===== src/rtl/tx_sequence_recorder_fifo_pkg.sv =====
// Shared Tx arbiter definitions: source-ID enum, push/pop mode limits and
// the modular pointer helper used by the sequence recorder FIFO.
package tx_sequence_recorder_fifo_pkg;

   typedef enum logic [2:0] {
      NO_SOURCE     = 3'd0,
      A2P_1         = 3'd1,
      A2P_2         = 3'd2,
      MASTER        = 3'd3,
      RX_ROUTER_CFG = 3'd4,
      RX_ROUTER_ERR = 3'd5
   } tx_source_e;

   localparam int SOURCE_WIDTH = $bits(tx_source_e);
   localparam int WR_MODE_MAX  = 4;
   localparam int RD_MODE_MAX  = 2;

   // One conditional subtract is enough: ptr < depth and n <= 4 <= depth.
   function automatic int unsigned ptr_add(input int unsigned ptr,
                                           input int unsigned n,
                                           input int unsigned depth);
      int unsigned sum;
      sum = ptr + n;
      return (sum >= depth) ? sum - depth : sum;
   endfunction

endpackage


===== src/rtl/tx_sequence_recorder_fifo_if.sv =====
// Arbiter <-> sequence recorder handshake: multi-entry push, 1-2 entry pop,
// show-ahead read data and status back to the arbiter.
interface tx_sequence_recorder_fifo_if #(
   parameter int DATA_WIDTH = 3,
   parameter int FIFO_DEPTH = 10,
   parameter int CNT_WIDTH  = $clog2(FIFO_DEPTH + 1)
);
   logic                  wr_en;
   logic [2:0]            wr_mode;
   logic [DATA_WIDTH-1:0] wr_data_1;
   logic [DATA_WIDTH-1:0] wr_data_2;
   logic [DATA_WIDTH-1:0] wr_data_3;
   logic [DATA_WIDTH-1:0] wr_data_4;
   logic                  rd_en;
   logic [1:0]            rd_mode;
   logic [DATA_WIDTH-1:0] rd_data_1;
   logic [DATA_WIDTH-1:0] rd_data_2;
   logic                  empty;
   logic                  full;
   logic [CNT_WIDTH-1:0]  available;
   logic                  overflow;
   logic                  underflow;

   modport master (
      output wr_en, wr_mode, wr_data_1, wr_data_2, wr_data_3, wr_data_4,
      output rd_en, rd_mode,
      input  rd_data_1, rd_data_2, empty, full, available, overflow, underflow
   );

   modport slave (
      input  wr_en, wr_mode, wr_data_1, wr_data_2, wr_data_3, wr_data_4,
      input  rd_en, rd_mode,
      output rd_data_1, rd_data_2, empty, full, available, overflow, underflow
   );
endinterface


===== src/rtl/tx_sequence_recorder_fifo.sv =====
// Records the order of Tx source requests: up to 4 pushes and 2 show-ahead
// pops per cycle over a register array with modular (non power-of-two) pointers.
module tx_sequence_recorder_fifo
   import tx_sequence_recorder_fifo_pkg::*;
#(
   parameter int DATA_WIDTH = 3,
   parameter int FIFO_DEPTH = 10,
   parameter int ADDR_WIDTH = $clog2(FIFO_DEPTH),
   parameter int CNT_WIDTH  = $clog2(FIFO_DEPTH + 1)
) (
   input  logic                         clk,
   input  logic                         arst,
   tx_sequence_recorder_fifo_if.slave   bus
);

   typedef logic [DATA_WIDTH-1:0] entry_t;

   localparam entry_t               EMPTY_ENTRY = entry_t'(NO_SOURCE);
   localparam logic [CNT_WIDTH-1:0] DEPTH_CNT   = CNT_WIDTH'(FIFO_DEPTH);

   entry_t                mem_q [FIFO_DEPTH];
   logic [ADDR_WIDTH-1:0] wr_ptr_q;
   logic [ADDR_WIDTH-1:0] rd_ptr_q;
   logic [CNT_WIDTH-1:0]  count_q;
   logic                  overflow_q;
   logic                  underflow_q;

   entry_t                wr_data [WR_MODE_MAX];
   logic [ADDR_WIDTH-1:0] wr_slot [WR_MODE_MAX];
   logic [ADDR_WIDTH-1:0] wr_ptr_next;
   logic [ADDR_WIDTH-1:0] rd_ptr_next;
   logic [ADDR_WIDTH-1:0] rd_ptr_inc;
   logic [CNT_WIDTH-1:0]  avail;
   logic [CNT_WIDTH-1:0]  wr_num;
   logic [CNT_WIDTH-1:0]  rd_num;
   logic [CNT_WIDTH-1:0]  wr_cnt;
   logic [CNT_WIDTH-1:0]  rd_cnt;
   logic                  wr_mode_ok;
   logic                  rd_mode_ok;
   logic                  wr_accept;
   logic                  wr_drop;
   logic                  rd_short;

   // NOTE: every always_comb target is assigned before any condition, so no latch can be inferred.
   always_comb begin
      wr_data[0] = bus.wr_data_1;
      wr_data[1] = bus.wr_data_2;
      wr_data[2] = bus.wr_data_3;
      wr_data[3] = bus.wr_data_4;

      avail      = DEPTH_CNT - count_q;
      wr_num     = CNT_WIDTH'(bus.wr_mode);
      rd_num     = CNT_WIDTH'(bus.rd_mode);
      wr_mode_ok = (bus.wr_mode != 3'd0) && (bus.wr_mode <= 3'(WR_MODE_MAX));
      rd_mode_ok = (bus.rd_mode != 2'd0) && (bus.rd_mode <= 2'(RD_MODE_MAX));

      // Acceptance uses start-of-cycle room only; a same-cycle pop frees nothing.
      wr_accept  = bus.wr_en && wr_mode_ok && (wr_num <= avail);
      wr_drop    = bus.wr_en && wr_mode_ok && (wr_num > avail);
      rd_short   = bus.rd_en && rd_mode_ok && (rd_num > count_q);

      wr_cnt = wr_accept ? wr_num : '0;
      rd_cnt = '0;
      if (bus.rd_en && rd_mode_ok) begin
         rd_cnt = rd_short ? count_q : rd_num;
      end

      for (int i = 0; i < WR_MODE_MAX; i++) begin
         wr_slot[i] = ADDR_WIDTH'(ptr_add(32'(wr_ptr_q), i, FIFO_DEPTH));
      end
      wr_ptr_next = ADDR_WIDTH'(ptr_add(32'(wr_ptr_q), 32'(wr_cnt), FIFO_DEPTH));
      rd_ptr_next = ADDR_WIDTH'(ptr_add(32'(rd_ptr_q), 32'(rd_cnt), FIFO_DEPTH));
      rd_ptr_inc  = ADDR_WIDTH'(ptr_add(32'(rd_ptr_q), 1, FIFO_DEPTH));
   end

   // NOTE: sequential state uses non-blocking assignments only, so all registers update together.
   always_ff @(posedge clk) begin
      if (arst) begin
         // NOTE: the storage array is reset on purpose; every slot must read as NO_SOURCE after reset.
         for (int i = 0; i < FIFO_DEPTH; i++) begin
            mem_q[i] <= EMPTY_ENTRY;
         end
         wr_ptr_q    <= '0;
         rd_ptr_q    <= '0;
         count_q     <= '0;
         overflow_q  <= 1'b0;
         underflow_q <= 1'b0;
      end else begin
         for (int i = 0; i < WR_MODE_MAX; i++) begin
            if (CNT_WIDTH'(i) < wr_cnt) begin
               mem_q[wr_slot[i]] <= wr_data[i];
            end
         end
         wr_ptr_q    <= wr_ptr_next;
         rd_ptr_q    <= rd_ptr_next;
         count_q     <= count_q + wr_cnt - rd_cnt;
         overflow_q  <= wr_drop;
         underflow_q <= rd_short;
      end
   end

   // Status and show-ahead data depend on registered state only.
   assign bus.rd_data_1 = (count_q >= CNT_WIDTH'(1)) ? mem_q[rd_ptr_q]   : EMPTY_ENTRY;
   assign bus.rd_data_2 = (count_q >= CNT_WIDTH'(2)) ? mem_q[rd_ptr_inc] : EMPTY_ENTRY;
   assign bus.empty     = (count_q == '0);
   assign bus.full      = (count_q == DEPTH_CNT);
   assign bus.available = avail;
   assign bus.overflow  = overflow_q;
   assign bus.underflow = underflow_q;

endmodule


===== src/flat_wrapper.sv =====
// flat-port wrapper written by rule: the top's interface ports become plain ports
module tx_sequence_recorder_fifo_flat import tx_sequence_recorder_fifo_pkg::*;
#(
   parameter int DATA_WIDTH = 3,
   parameter int FIFO_DEPTH = 10,
   parameter int ADDR_WIDTH = $clog2(FIFO_DEPTH),
   parameter int CNT_WIDTH  = $clog2(FIFO_DEPTH + 1)
)
  (clk, arst, bus_wr_en, bus_wr_mode, bus_wr_data_1, bus_wr_data_2, bus_wr_data_3, bus_wr_data_4, bus_rd_en, bus_rd_mode, bus_rd_data_1, bus_rd_data_2, bus_empty, bus_full, bus_available, bus_overflow, bus_underflow);
  tx_sequence_recorder_fifo_if #(.DATA_WIDTH(DATA_WIDTH), .FIFO_DEPTH(FIFO_DEPTH), .CNT_WIDTH(CNT_WIDTH)) bus_i ();
  input  logic clk;
  input  logic arst;
  input wire logic [$bits(bus_i.wr_en)-1:0] bus_wr_en;
  input wire logic [$bits(bus_i.wr_mode)-1:0] bus_wr_mode;
  input wire logic [$bits(bus_i.wr_data_1)-1:0] bus_wr_data_1;
  input wire logic [$bits(bus_i.wr_data_2)-1:0] bus_wr_data_2;
  input wire logic [$bits(bus_i.wr_data_3)-1:0] bus_wr_data_3;
  input wire logic [$bits(bus_i.wr_data_4)-1:0] bus_wr_data_4;
  input wire logic [$bits(bus_i.rd_en)-1:0] bus_rd_en;
  input wire logic [$bits(bus_i.rd_mode)-1:0] bus_rd_mode;
  output wire logic [$bits(bus_i.rd_data_1)-1:0] bus_rd_data_1;
  output wire logic [$bits(bus_i.rd_data_2)-1:0] bus_rd_data_2;
  output wire logic [$bits(bus_i.empty)-1:0] bus_empty;
  output wire logic [$bits(bus_i.full)-1:0] bus_full;
  output wire logic [$bits(bus_i.available)-1:0] bus_available;
  output wire logic [$bits(bus_i.overflow)-1:0] bus_overflow;
  output wire logic [$bits(bus_i.underflow)-1:0] bus_underflow;
  assign bus_i.wr_en = bus_wr_en;
  assign bus_i.wr_mode = bus_wr_mode;
  assign bus_i.wr_data_1 = bus_wr_data_1;
  assign bus_i.wr_data_2 = bus_wr_data_2;
  assign bus_i.wr_data_3 = bus_wr_data_3;
  assign bus_i.wr_data_4 = bus_wr_data_4;
  assign bus_i.rd_en = bus_rd_en;
  assign bus_i.rd_mode = bus_rd_mode;
  assign bus_rd_data_1 = bus_i.rd_data_1;
  assign bus_rd_data_2 = bus_i.rd_data_2;
  assign bus_empty = bus_i.empty;
  assign bus_full = bus_i.full;
  assign bus_available = bus_i.available;
  assign bus_overflow = bus_i.overflow;
  assign bus_underflow = bus_i.underflow;
  tx_sequence_recorder_fifo #(.DATA_WIDTH(DATA_WIDTH), .FIFO_DEPTH(FIFO_DEPTH), .ADDR_WIDTH(ADDR_WIDTH), .CNT_WIDTH(CNT_WIDTH)) u_core (.clk(clk), .arst(arst), .bus(bus_i));
endmodule

===== config.mk =====
export PLATFORM = ihp-sg13g2
export DESIGN_NAME = tx_sequence_recorder_fifo_flat
export DESIGN_NICKNAME = d
export VERILOG_FILES = /design/src/rtl/tx_sequence_recorder_fifo_pkg.sv /design/src/rtl/tx_sequence_recorder_fifo_if.sv /design/src/rtl/tx_sequence_recorder_fifo.sv /design/src/flat_wrapper.sv
export SDC_FILE = /design/constraint.sdc
export NUM_CORES = 1
export LEC_CHECK = 0
export ABC_AREA = 1
export BUFFER_PORTS_ARGS = -buffer_cell sg13g2_buf_1
export CORE_UTILIZATION = 45
export DETAILED_ROUTE_END_ITERATION = 7
export GPL_TIMING_DRIVEN = 0
export HOLD_SLACK_MARGIN = 0.06
export PLACE_DENSITY_LB_ADDON = 0.25
export SYNTH_ARGS = -nofsm -noshare
export SYNTH_HDL_FRONTEND = slang
export SYNTH_SLANG_ARGS = --single-unit
export TNS_END_PERCENT = 100

===== constraint.sdc =====
create_clock -name clk -period 1.7 [get_ports clk]
set_input_delay 0.255 -clock clk [delete_from_list [all_inputs] [get_ports clk]]
set_output_delay 0.255 -clock clk [all_outputs]
set_load 0.005 [all_outputs]

==> metrics.txt, run 1 <==
Avg Cell Area, Syn 12.0 um^2; global-route wire length before repair approximately 30 mm; PnR worst setup slack -0.0999 ns; Leak Pwr 452 nW; GPL Wtd Cong between 0.4 and 0.5; Clock Skews 0.0146 ns; Unique masters post-synth 34; vias in the first global route 4533; CP required 1.44 ns; Netlist Area Pre-Place 7290 um^2; post-synthesis mux area share less than 1%; pins over their fanout limit 0; Worst Path Arrival 1.54 ns; f_max 556 MHz; DIE AREA 26300 um^2; Global Route Usage Sum 9.88%; IO buf count 25; Starting Density 46.1%; Ports 35; slew margin rel. 87.9%; post-synthesis sequential area ratio 29.6%; htree depth 3; Avg WL per Cell between 20 and 30 um; pin count of the biggest net entering global routing 9; Max Slew Vio Count 0; post-route ant nets 0; multi-input combinational cell area 4620 um^2; Well Taps 0; final hold violations 0; CTS tree built; DP Worst Slack -0.438 ns; ys flop type dfrbpq_1; worst reg2reg setup slack -0.01 ns; Worst-Skew Late Latency 0.25 ns; Detailed Route Iter0 Violations 427; final worst path period share 106%; via count roughly 5200; share of cells above drive strength 1 26.5%; CP max FO 5; CTS clk-pin slew, worst paths 0.05 ns; largest family of logic cells by synthesized area simple AND/OR/NAND/NOR gates; Floorplan Core Area 15800 um^2; CTS Buffer Depth 2; vias per std cell approximately 6.5; first drt pass iteration count 7; Filler cells about 900; cell at the root of the clock tree buf_4; drt drc 0; failing checks setup timing; status finished with violations; RSZ-0062 raised after global routing true; Setup crit end kind primary output; register bit total from synthesis 44; startpoint types register; Compound-Gate Fraction of Synth Area ~17%; Max VDD drop approximately 13 mV; xor-xnor portion of the synthesized cell area about 2.2%; FF/Latch Area 2160 um^2; clock sink total 44; Yosys warning count 3; WL Metal3 8.48 mm; row count 33; Die W 162 um; max-cap viol count 0; Worst Hold Class in -> reg; Syn Inst Count 606; antenna violations before repair 0; Util after Layout between 50% and 60%; Hold Buf Count CTS 0; post-synthesis simple-gate area fraction about two fifths; Metal2 WL 9.60 mm; Power Dens Cells 343 nW/um^2; antenna cells 0; Area contributors post-synth dfrbpq_1, nand2_1, nor2_1; worst slew pin tran 0.304 ns; setup violators final 4; HPWL Detailed roughly 14 mm; P&R area growth vs syn 29.0%; type of the worst setup path reg -> out; DR WL Metal4 2.25 mm; TritonCTS buffer count 9; Final #Nets 815; DIE HEIGHT 162 um; Routed WL 20.5 mm; cell taking the most area after synthesis dfrbpq_1; Synth top area share between 20 and 30%; final global-route overflow total 0; Sum Neg Setup Slack -0.212 ns; post-layout minimum cycle time roughly 1.8 ns
==> report_power, final <==
group	switching [W]	total (W)	internal [W]
clock	0.000273	0.000475	0.000202
sequential	0.0000502	0.00156	0.00151
combinational	0.000657	0.00118	0.000526
==> cell usage in the layout (no fill, tap or decap), types with 9 or more instances in the layout <==
cell type and n:
dfrbpq_1 39, a221oi_1 21, inv_1 51, xnor2_1 10, nand2_1 90, a21oi_1 34
buf_8 12, nand2_2 46, nor2_1 46, a22oi_1 30, tiehi 44, nor3_2 9
nand3_1 40, o21ai_1 15, inv_2 20, buf_2 16, nor3_1 10, buf_4 14
a21oi_2 13, nand4_1 9, buf_1 119, inv_4 12, nor2_2 45
==> metrics by stage <==
| stage | total power (W) | area, um^2 | cells | hold slack [ns] |
|---|---|---|---|---|
| floorplan | 0.00221 | 7600 | 649 | 0.275 |
| global placement | 0.00241 | 7780 | 674 | 0.301 |
| detailed placement | 0.00245 | 7900 | 690 | 0.301 |
| CTS | 0.00302 | 8540 | 731 | 0.191 |
| global route | 0.00338 | 9400 | 796 | 0.194 |
| finish | 0.00322 | 9400 | 796 | 0.204 |
==> cell usage after synthesis (10+ instances only) <==
| library cell | instances |
|---|---|
| nor3_1 | 14 |
| nand3_1 | 40 |
| o21ai_1 | 15 |
| inv_2 | 10 |
| nand2_2 | 23 |
| a22oi_1 | 30 |
| xnor2_1 | 10 |
| a21oi_1 | 44 |
| nor2_1 | 66 |
| a221oi_1 | 21 |
| nor2_2 | 25 |
| inv_1 | 61 |
| nand2_1 | 113 |
| dfrbpq_1 | 44 |
| buf_1 | 16 |
==> sequential cells by signal, summed over array words and instances, names as in the netlist <==
signal / cells
u_core.bus.underflow: 1
u_core.wr_ptr_q: 4
u_core.mem_q: 30
u_core.count_q: 4
u_core.bus.overflow: 1
u_core.rd_ptr_q: 4
==> cell type report <==
class | count | area share [%]
buffer | 17 | 2.08
clock buffer | 9 | 1.39
clock inverter | 4 | 0.232
inverter | 80 | 5.85
multi-input combinational | 458 | 49.2
sequential | 44 | 23.0
tie | 44 | 3.40
timing repair buffer | 140 | 14.8
==> cell families after synthesis <==
| logic type | Yosys count |
|---|---|
| compound gates | 115 |
| xor+xnor | 11 |
| buf+inv | 103 |
| flops | 44 |
| mux | 3 |
| other cells | 1 |
| simple gates | 329 |
==> layer usage <==
layer / global-route usage, % / vias up / part of all wire (%)
Metal1: - / 2399 / -
Metal4: 0.828 / 29 / 11
Metal2: 24.8 / 2331 / 47
Metal5: 0 / - / 0.90
Metal3: 15.1 / 406 / 41
==> timing repair <==
action / 4_1_cts / 5_1_grt
setup buffers: 29 / 72
setup endpoints to repair: 45 / 45
gates cloned: 0 / 0
pin swaps: 12 / 61
resized for setup: 54 / 87
==> final timing paths <==
kind,start,to,cells past startpoint
setup / recovery,u_core.rd_ptr_q[0],bus_rd_data_2[2],12
hold / removal,bus_wr_en,u_core.bus.overflow,3
setup reg to reg,u_core.count_q[1],u_core.mem_q[3][0],18
hold reg to reg,u_core.mem_q[7][1],u_core.mem_q[7][1],2
==> critical path: stages, from the launching register on <==
cell	delay, ns
dfrbpq_2	0.22
nor2_2	0.09
buf_8	0.09
inv_4	0.02
a22oi_1	0.07
nand2b_2	0.13
buf_8	0.09
buf_1	0.08
a21oi_1	0.08
a221oi_1	0.16
nor3_1	0.07
nor3_1	0.10
buf_1	0.10
(Power assumes the default switching activity.)
==> run 2: changes to the inputs <==
--- a/config.mk
+++ b/config.mk
@@ -12,6 +12,7 @@
 export GPL_TIMING_DRIVEN = 0
 export HOLD_SLACK_MARGIN = 0.06
 export PLACE_DENSITY_LB_ADDON = 0.25
+export REMOVE_ABC_BUFFERS = 1
 export SYNTH_ARGS = -nofsm -noshare
 export SYNTH_HDL_FRONTEND = slang
 export SYNTH_SLANG_ARGS = --single-unit
==> run 2 against run 1 <==
The run still ends with setup timing unresolved; first-iteration DRC count is 8.2% lower; worst setup slack worse by 0.052 ns; clock power is 3% lower; clock skew shrank 0.0013 ns; register-to-register slack got worse by 0.02 ns; critical endpoint is now bus_rd_data_2[0]; largest power group unchanged.
==> metrics.txt, run 2 (synthesis results as in run 1) <==
Largest Register u_core.mem_q; hold endpoint u_core.bus.overflow; Final #Nets 800; antenna violations before repair 0; Filler cells 930; Post-Layout Cell Count 781; htree depth 3; f_max 540 MHz; status finished with violations; Floorplan Core Area 15800 um^2; CP max stage delay 0.20 ns; global-route wire length before repair 28.6 mm; CP dominant cell by count buf_8; CTS Buffer Depth 2; Detailed Route Iter0 Violations 392; PnR worst setup slack -0.152 ns; worst reg2reg setup slack -0.03 ns; vias in the first global route 4481; antenna cells 0; final worst path period share 109%; reg-to-reg endpoint u_core.mem_q[7][2]; Max VDD drop 10.8 mV; DIE AREA 26300 um^2; share of cells above drive strength 1 about a quarter; Worst-Skew Late Latency 0.24 ns; Sum Neg Setup Slack -0.482 ns; slew margin rel. 87.5%; startpoint types register; Hold Buf Count CTS 0; Worst R2R Start u_core.count_q[0]; hold path start bus_wr_en; max-cap viol count 0; IO buf count 34; Worst Hold Class in -> reg; pins over their fanout limit 0; Leak Pwr 458 nW; Well Taps 0; Power Dens Cells 344 nW/um^2; most frequent cells in the layout buf_1, nand2_1, inv_1, nor2_1, tiehi; placed insts 680; Routed WL around 20 mm; Clock Skews 0.0133 ns; Global Route Usage Sum 9.52%; Design Area, Final 9090 um^2; CTS clk-pin slew, worst paths 0.05 ns; worst slew pin tran 0.313 ns; failing checks setup timing; P&R area growth vs syn 24.8%; DIE HEIGHT 162 um; post-layout minimum cycle time about 1.9 ns; final global-route overflow total 0; Worst Path Arrival 1.60 ns; Setup crit end kind primary output; pin count of the biggest net entering global routing 9; CP required 1.44 ns; Avg WL per Cell 25.0 um; first drt pass iteration count 5; row count 33; max FFs per register 30; vias per std cell 6.30; cell at the root of the clock tree buf_4; post-route ant nets 0; Cell Chain, Critical Path buf_8 -> nand2_2 -> nor2_2 -> inv_2 -> a22oi_1 -> nand2b_2 -> buf_8 -> buf_8 -> a21oi_2 -> a221oi_1 -> nor3_1 -> nor3_1 -> buf_1; Util after Layout between 50% and 60%; Ports 35; CP max stage cell dfrbpq_2; commonest non-fill, non-tap cell in the layout buf_1; final hold violations 0; DP Worst Slack -0.588 ns; RSZ-0062 raised after global routing true; Max Slew Vio Count 0; reg2reg path depth 19; GPL Wtd Cong 0.496; Worst Hold Depth 3; Post-DP Area around 7700 um^2; Die W approximately 160 um; TritonCTS buffer count 9; HPWL Detailed ~14 mm; clock sink total 44; CP max FO 4; type of the worst setup path reg -> out; Starting Density 46.1%; setup violators final 7; via count 4919; CTS tree built; drt drc 0
## run 2: layer usage
metal	up-vias	track usage, %	routed length, um	part of all wire [%]
Metal5	-	0.0809	188	0.96
Metal4	22	0.897	2070	11
Metal3	328	14.9	8080	41
Metal2	2191	23.3	9220	47
Metal1	2378	-	-	-
## run 2: metrics by stage
stage          total power, W  hold slack (ns)
6_report              0.00313            0.203
5_1_grt               0.00329            0.185
4_1_cts               0.00296            0.187
3_5_place_dp          0.00240            0.300
3_3_place_gp          0.00235            0.294
2_1_floorplan         0.00213            0.275
## run 2: report_power, final
group / internal, W / switching [W] / total (W)
clock: 0.000202 / 0.000259 / 0.000461
combinational: 0.000468 / 0.000632 / 0.00110
sequential: 0.00151 / 0.0000568 / 0.00157
total: 0.00218 / 0.000948 / 0.00313
## run 2: final cells by class
type | count | area, um^2 | share of cell area (%)
tie | 44 | 319 | 3.51
sequential | 44 | 2160 | 23.8
inverter | 80 | 552 | 6.07
multi-input combinational | 458 | 4580 | 50.3
clock inverter | 4 | 21.8 | 0.239
clock buffer | 9 | 131 | 1.44
timing repair buffer | 142 | 1330 | 14.6
## run 2: worst max path at each step
stage                            start                to  slack, ns  cells past startpoint
detailed placement  u_core.rd_ptr_q[0]  bus_rd_data_2[0]      -0.59                     15
global placement    u_core.rd_ptr_q[0]  bus_rd_data_2[0]      -0.54                     10
CTS                 u_core.rd_ptr_q[0]  bus_rd_data_2[0]      -0.15                     14
floorplan           u_core.rd_ptr_q[0]  bus_rd_data_2[0]      -0.06                      9
finish              u_core.rd_ptr_q[0]  bus_rd_data_2[0]      -0.15                     13
global route        u_core.rd_ptr_q[0]  bus_rd_data_2[0]      -0.26                     13
## run 2: critical path, delay by kind of cell, from the launching register on
kind	cells	cell delay (ns)
DFF	1	0.20
and+or+nand+nor	5	0.46
AOI/OAI and AO/OA	3	0.31
buffers and inverters	5	0.40
## run 2: what timing repair did
action	in CTS	in global routing
resized for setup	50	69
setup buffers	20	70
setup endpoints to repair	41	45
pin swaps	19	57
==> run 3: changes to the inputs <==
--- a/config.mk
+++ b/config.mk
@@ -5,13 +5,12 @@
 export SDC_FILE = /design/constraint.sdc
 export NUM_CORES = 1
 export LEC_CHECK = 0
-export ABC_AREA = 1
 export BUFFER_PORTS_ARGS = -buffer_cell sg13g2_buf_1
-export CORE_UTILIZATION = 45
+export CORE_UTILIZATION = 60
 export DETAILED_ROUTE_END_ITERATION = 7
 export GPL_TIMING_DRIVEN = 0
 export HOLD_SLACK_MARGIN = 0.06
-export PLACE_DENSITY_LB_ADDON = 0.25
+export PLACE_DENSITY = 0.85
 export REMOVE_ABC_BUFFERS = 1
 export SYNTH_ARGS = -nofsm -noshare
 export SYNTH_HDL_FRONTEND = slang
==> run 3 against run 2 <==
The flow still finishes with violations (setup timing); clock skew grew 0.0045 ns; register-to-register slack worse by 0.25 ns; first-iteration DRC count increased by 48%; critical path depth up 1; synthesized cell count grew 1.2%; critical path type is now reg -> reg; largest cell class unchanged.
==> metrics.txt, run 3 <==
status finished with violations; failing checks setup timing; post-layout minimum cycle time just under 2 ns; Clock power frac between 10 and 15%; HPWL Detailed 15.6 mm; Setup crit end kind register; Design Area, Final 10300 um^2; clock sink total 44; Avg Cell Area, Syn 13.6 um^2; register share of total power 41.5%; FF/Latch Area 2170 um^2; final hold violations 0; Worst-Skew Late Latency 0.24 ns; antenna violations before repair 0; Fin Hold WS 0.277 ns; Floorplan Core Area 13300 um^2; max-cap viol count 0; vias per std cell between 7 and 8; commonest non-fill, non-tap cell in the layout buf_1; cell at the root of the clock tree buf_4; CP max FO 5; IO buf count 34; pins over their fanout limit 0; Max Slew Vio Count 0; Metal2 WL 9.99 mm; pin count of the biggest net entering global routing 9; slew margin rel. 82.4%; multi-input combinational cell area between 5000 and 6000 um^2; CP required 1.81 ns; DIE HEIGHT 153 um; Starting Density 62.6%; share of cells above drive strength 1 17.1%; post-synthesis simple-gate area fraction approximately 33%; post-synthesis sequential area ratio between 20 and 30%; Final #Nets between 700 and 800; Area contributors post-synth dfrbpq_1, mux2_1, nand3_1; xor-xnor portion of the synthesized cell area 1.92%; max FFs per register 30; ys flop type dfrbpq_1; htree depth 3; Syn Inst Count 613; Sum Neg Setup Slack -7.73 ns; Largest Register u_core.mem_q; Netlist Area Pre-Place roughly 8300 um^2; vias in the first global route 5247; first drt pass iteration count 5; Yosys warning count 3; register bit total from synthesis 44; startpoint types register; Filler cells 494; row count 30; Worst Hold Class in -> reg; PnR worst setup slack -0.277 ns; combinational share of power 46.3%; Clock Skews 0.0178 ns; Ports 35; setup violators final 35; CTS Buffer Depth 2; Unique masters post-synth 36; Compound-Gate Fraction of Synth Area 14.8%; Synth top area share roughly 26%; via count 5759; post-synthesis mux area share 16.0%; RSZ-0062 raised after global routing true; f_max 506 MHz; Routed WL roughly 23 mm; Max VDD drop 8.37 mV; DR WL Metal4 3.59 mm; Global Route Usage Sum 12.7%; Power Dens Cells 364 nW/um^2; Die W 153 um; top-count cell post-synth nand3_1; Sw Pwr 0.00118 W; antenna cells 0; GPL Wtd Cong 0.572; drt drc 0; Avg WL per Cell roughly 30 um; Sw Share 31.6%; Detailed Route Iter0 Violations 580; Worst Path Arrival 2.09 ns; Leak Pwr 273 nW; largest family of logic cells by synthesized area simple AND/OR/NAND/NOR gates; global-route wire length before repair 34.7 mm; CTS clk-pin slew, worst paths roughly 0.05 ns; worst slew pin tran 0.441 ns; total internal power 0.00256 W; Commonest cells post-synth nand3_1, nand2_1, buf_1, nor2_1, dfrbpq_1; final global-route overflow total 0; DIE AREA 23300 um^2; Well Taps 0; type of the worst setup path reg -> reg; CTS tree built; DP Worst Slack -1.17 ns; most frequent cells in the layout buf_1, nand3_1, nand2_1, tiehi, nor2_1; TritonCTS buffer count 9; final worst path period share 116%; cell taking the most area after synthesis dfrbpq_1; Util after Layout slightly below 80%; P&R area growth vs syn 23.7%; WL Metal3 9.33 mm; Post-DP Area 8740 um^2; post-route ant nets 0
[run 3: cell families (layout without fill, tap and decap cells)]
| family | after synthesis | count (layout) |
|---|---|---|
| xor gates and xnor gates | 11 | 11 |
| and+or+nand+nor | 298 | 298 |
| DFF | 44 | 44 |
| other | 1 | 44 |
| buffers and inverters | 84 | 208 |
| AOI/OAI and AO/OA | 118 | 118 |
| muxes | 57 | 57 |
[run 3: worst max-delay path, stage by stage, from the launching register on]
cell      delay (ns)
dfrbpq_2        0.21
buf_8           0.08
o21ai_1         0.15
nand3_1         0.15
a221oi_1        0.25
buf_1           0.14
o21ai_1         0.08
buf_4           0.13
buf_1           0.09
nor3_2          0.09
buf_2           0.14
buf_1           0.09
nand3_1         0.09
nand3_1         0.07
mux2_1          0.10
[run 3: power groups by stage]
| stage | clock network [W] | logic (W) | registers, W |
|---|---|---|---|
| 2_1_floorplan | 0 | 0.000778 | 0.00161 |
| 3_3_place_gp | 0 | 0.000995 | 0.00165 |
| 3_5_place_dp | 0 | 0.00120 | 0.00156 |
| 4_1_cts | 0.000460 | 0.00149 | 0.00155 |
| 5_1_grt | 0.000493 | 0.00183 | 0.00156 |
| 6_report | 0.000454 | 0.00173 | 0.00155 |
[run 3: cell type report]
type,count,share of cell area (%)
repair buffers,175,18.1
multi-input cells,484,54.8
flip-flops and latches,44,21.1
clock inverters,4,0.212
inverters,20,1.43
tie cells,44,3.10
clock buffers,9,1.27
[run 3: routing by layer]
layer | track usage [%] | up-vias | share of wire, %
Metal1 | - | 2552 | -
Metal2 | 32.2 | 2511 | 43
Metal5 | 0.166 | - | 1.4
Metal4 | 1.56 | 37 | 15
Metal3 | 18.8 | 659 | 40
[run 3: through the flow]
stage	instances	power [W]
2_1_floorplan	592	0.00239
3_5_place_dp	687	0.00276
3_3_place_gp	626	0.00264
6_report	780	0.00374
4_1_cts	762	0.00350
5_1_grt	780	0.00388
[run 3: final timing paths]
| path | from | end | slack [ns] | depth (start not counted) |
|---|---|---|---|---|
| min reg2reg | u_core.mem_q[6][1] | u_core.mem_q[6][1] | 0.34 | 1 |
| min | bus_rd_en | u_core.bus.underflow | 0.28 | 3 |
| max reg2reg | u_core.count_q[1] | u_core.mem_q[0][1] | -0.28 | 14 |
| max | u_core.count_q[1] | u_core.mem_q[0][1] | -0.28 | 14 |
[run 3: what timing repair did]
item | CTS | global route
pin swaps | 45 | 28
setup endpoints to repair | 42 | 45
hold buffers | 0 | 0
setup buffers | 67 | 22
gates resized for setup | 87 | 47
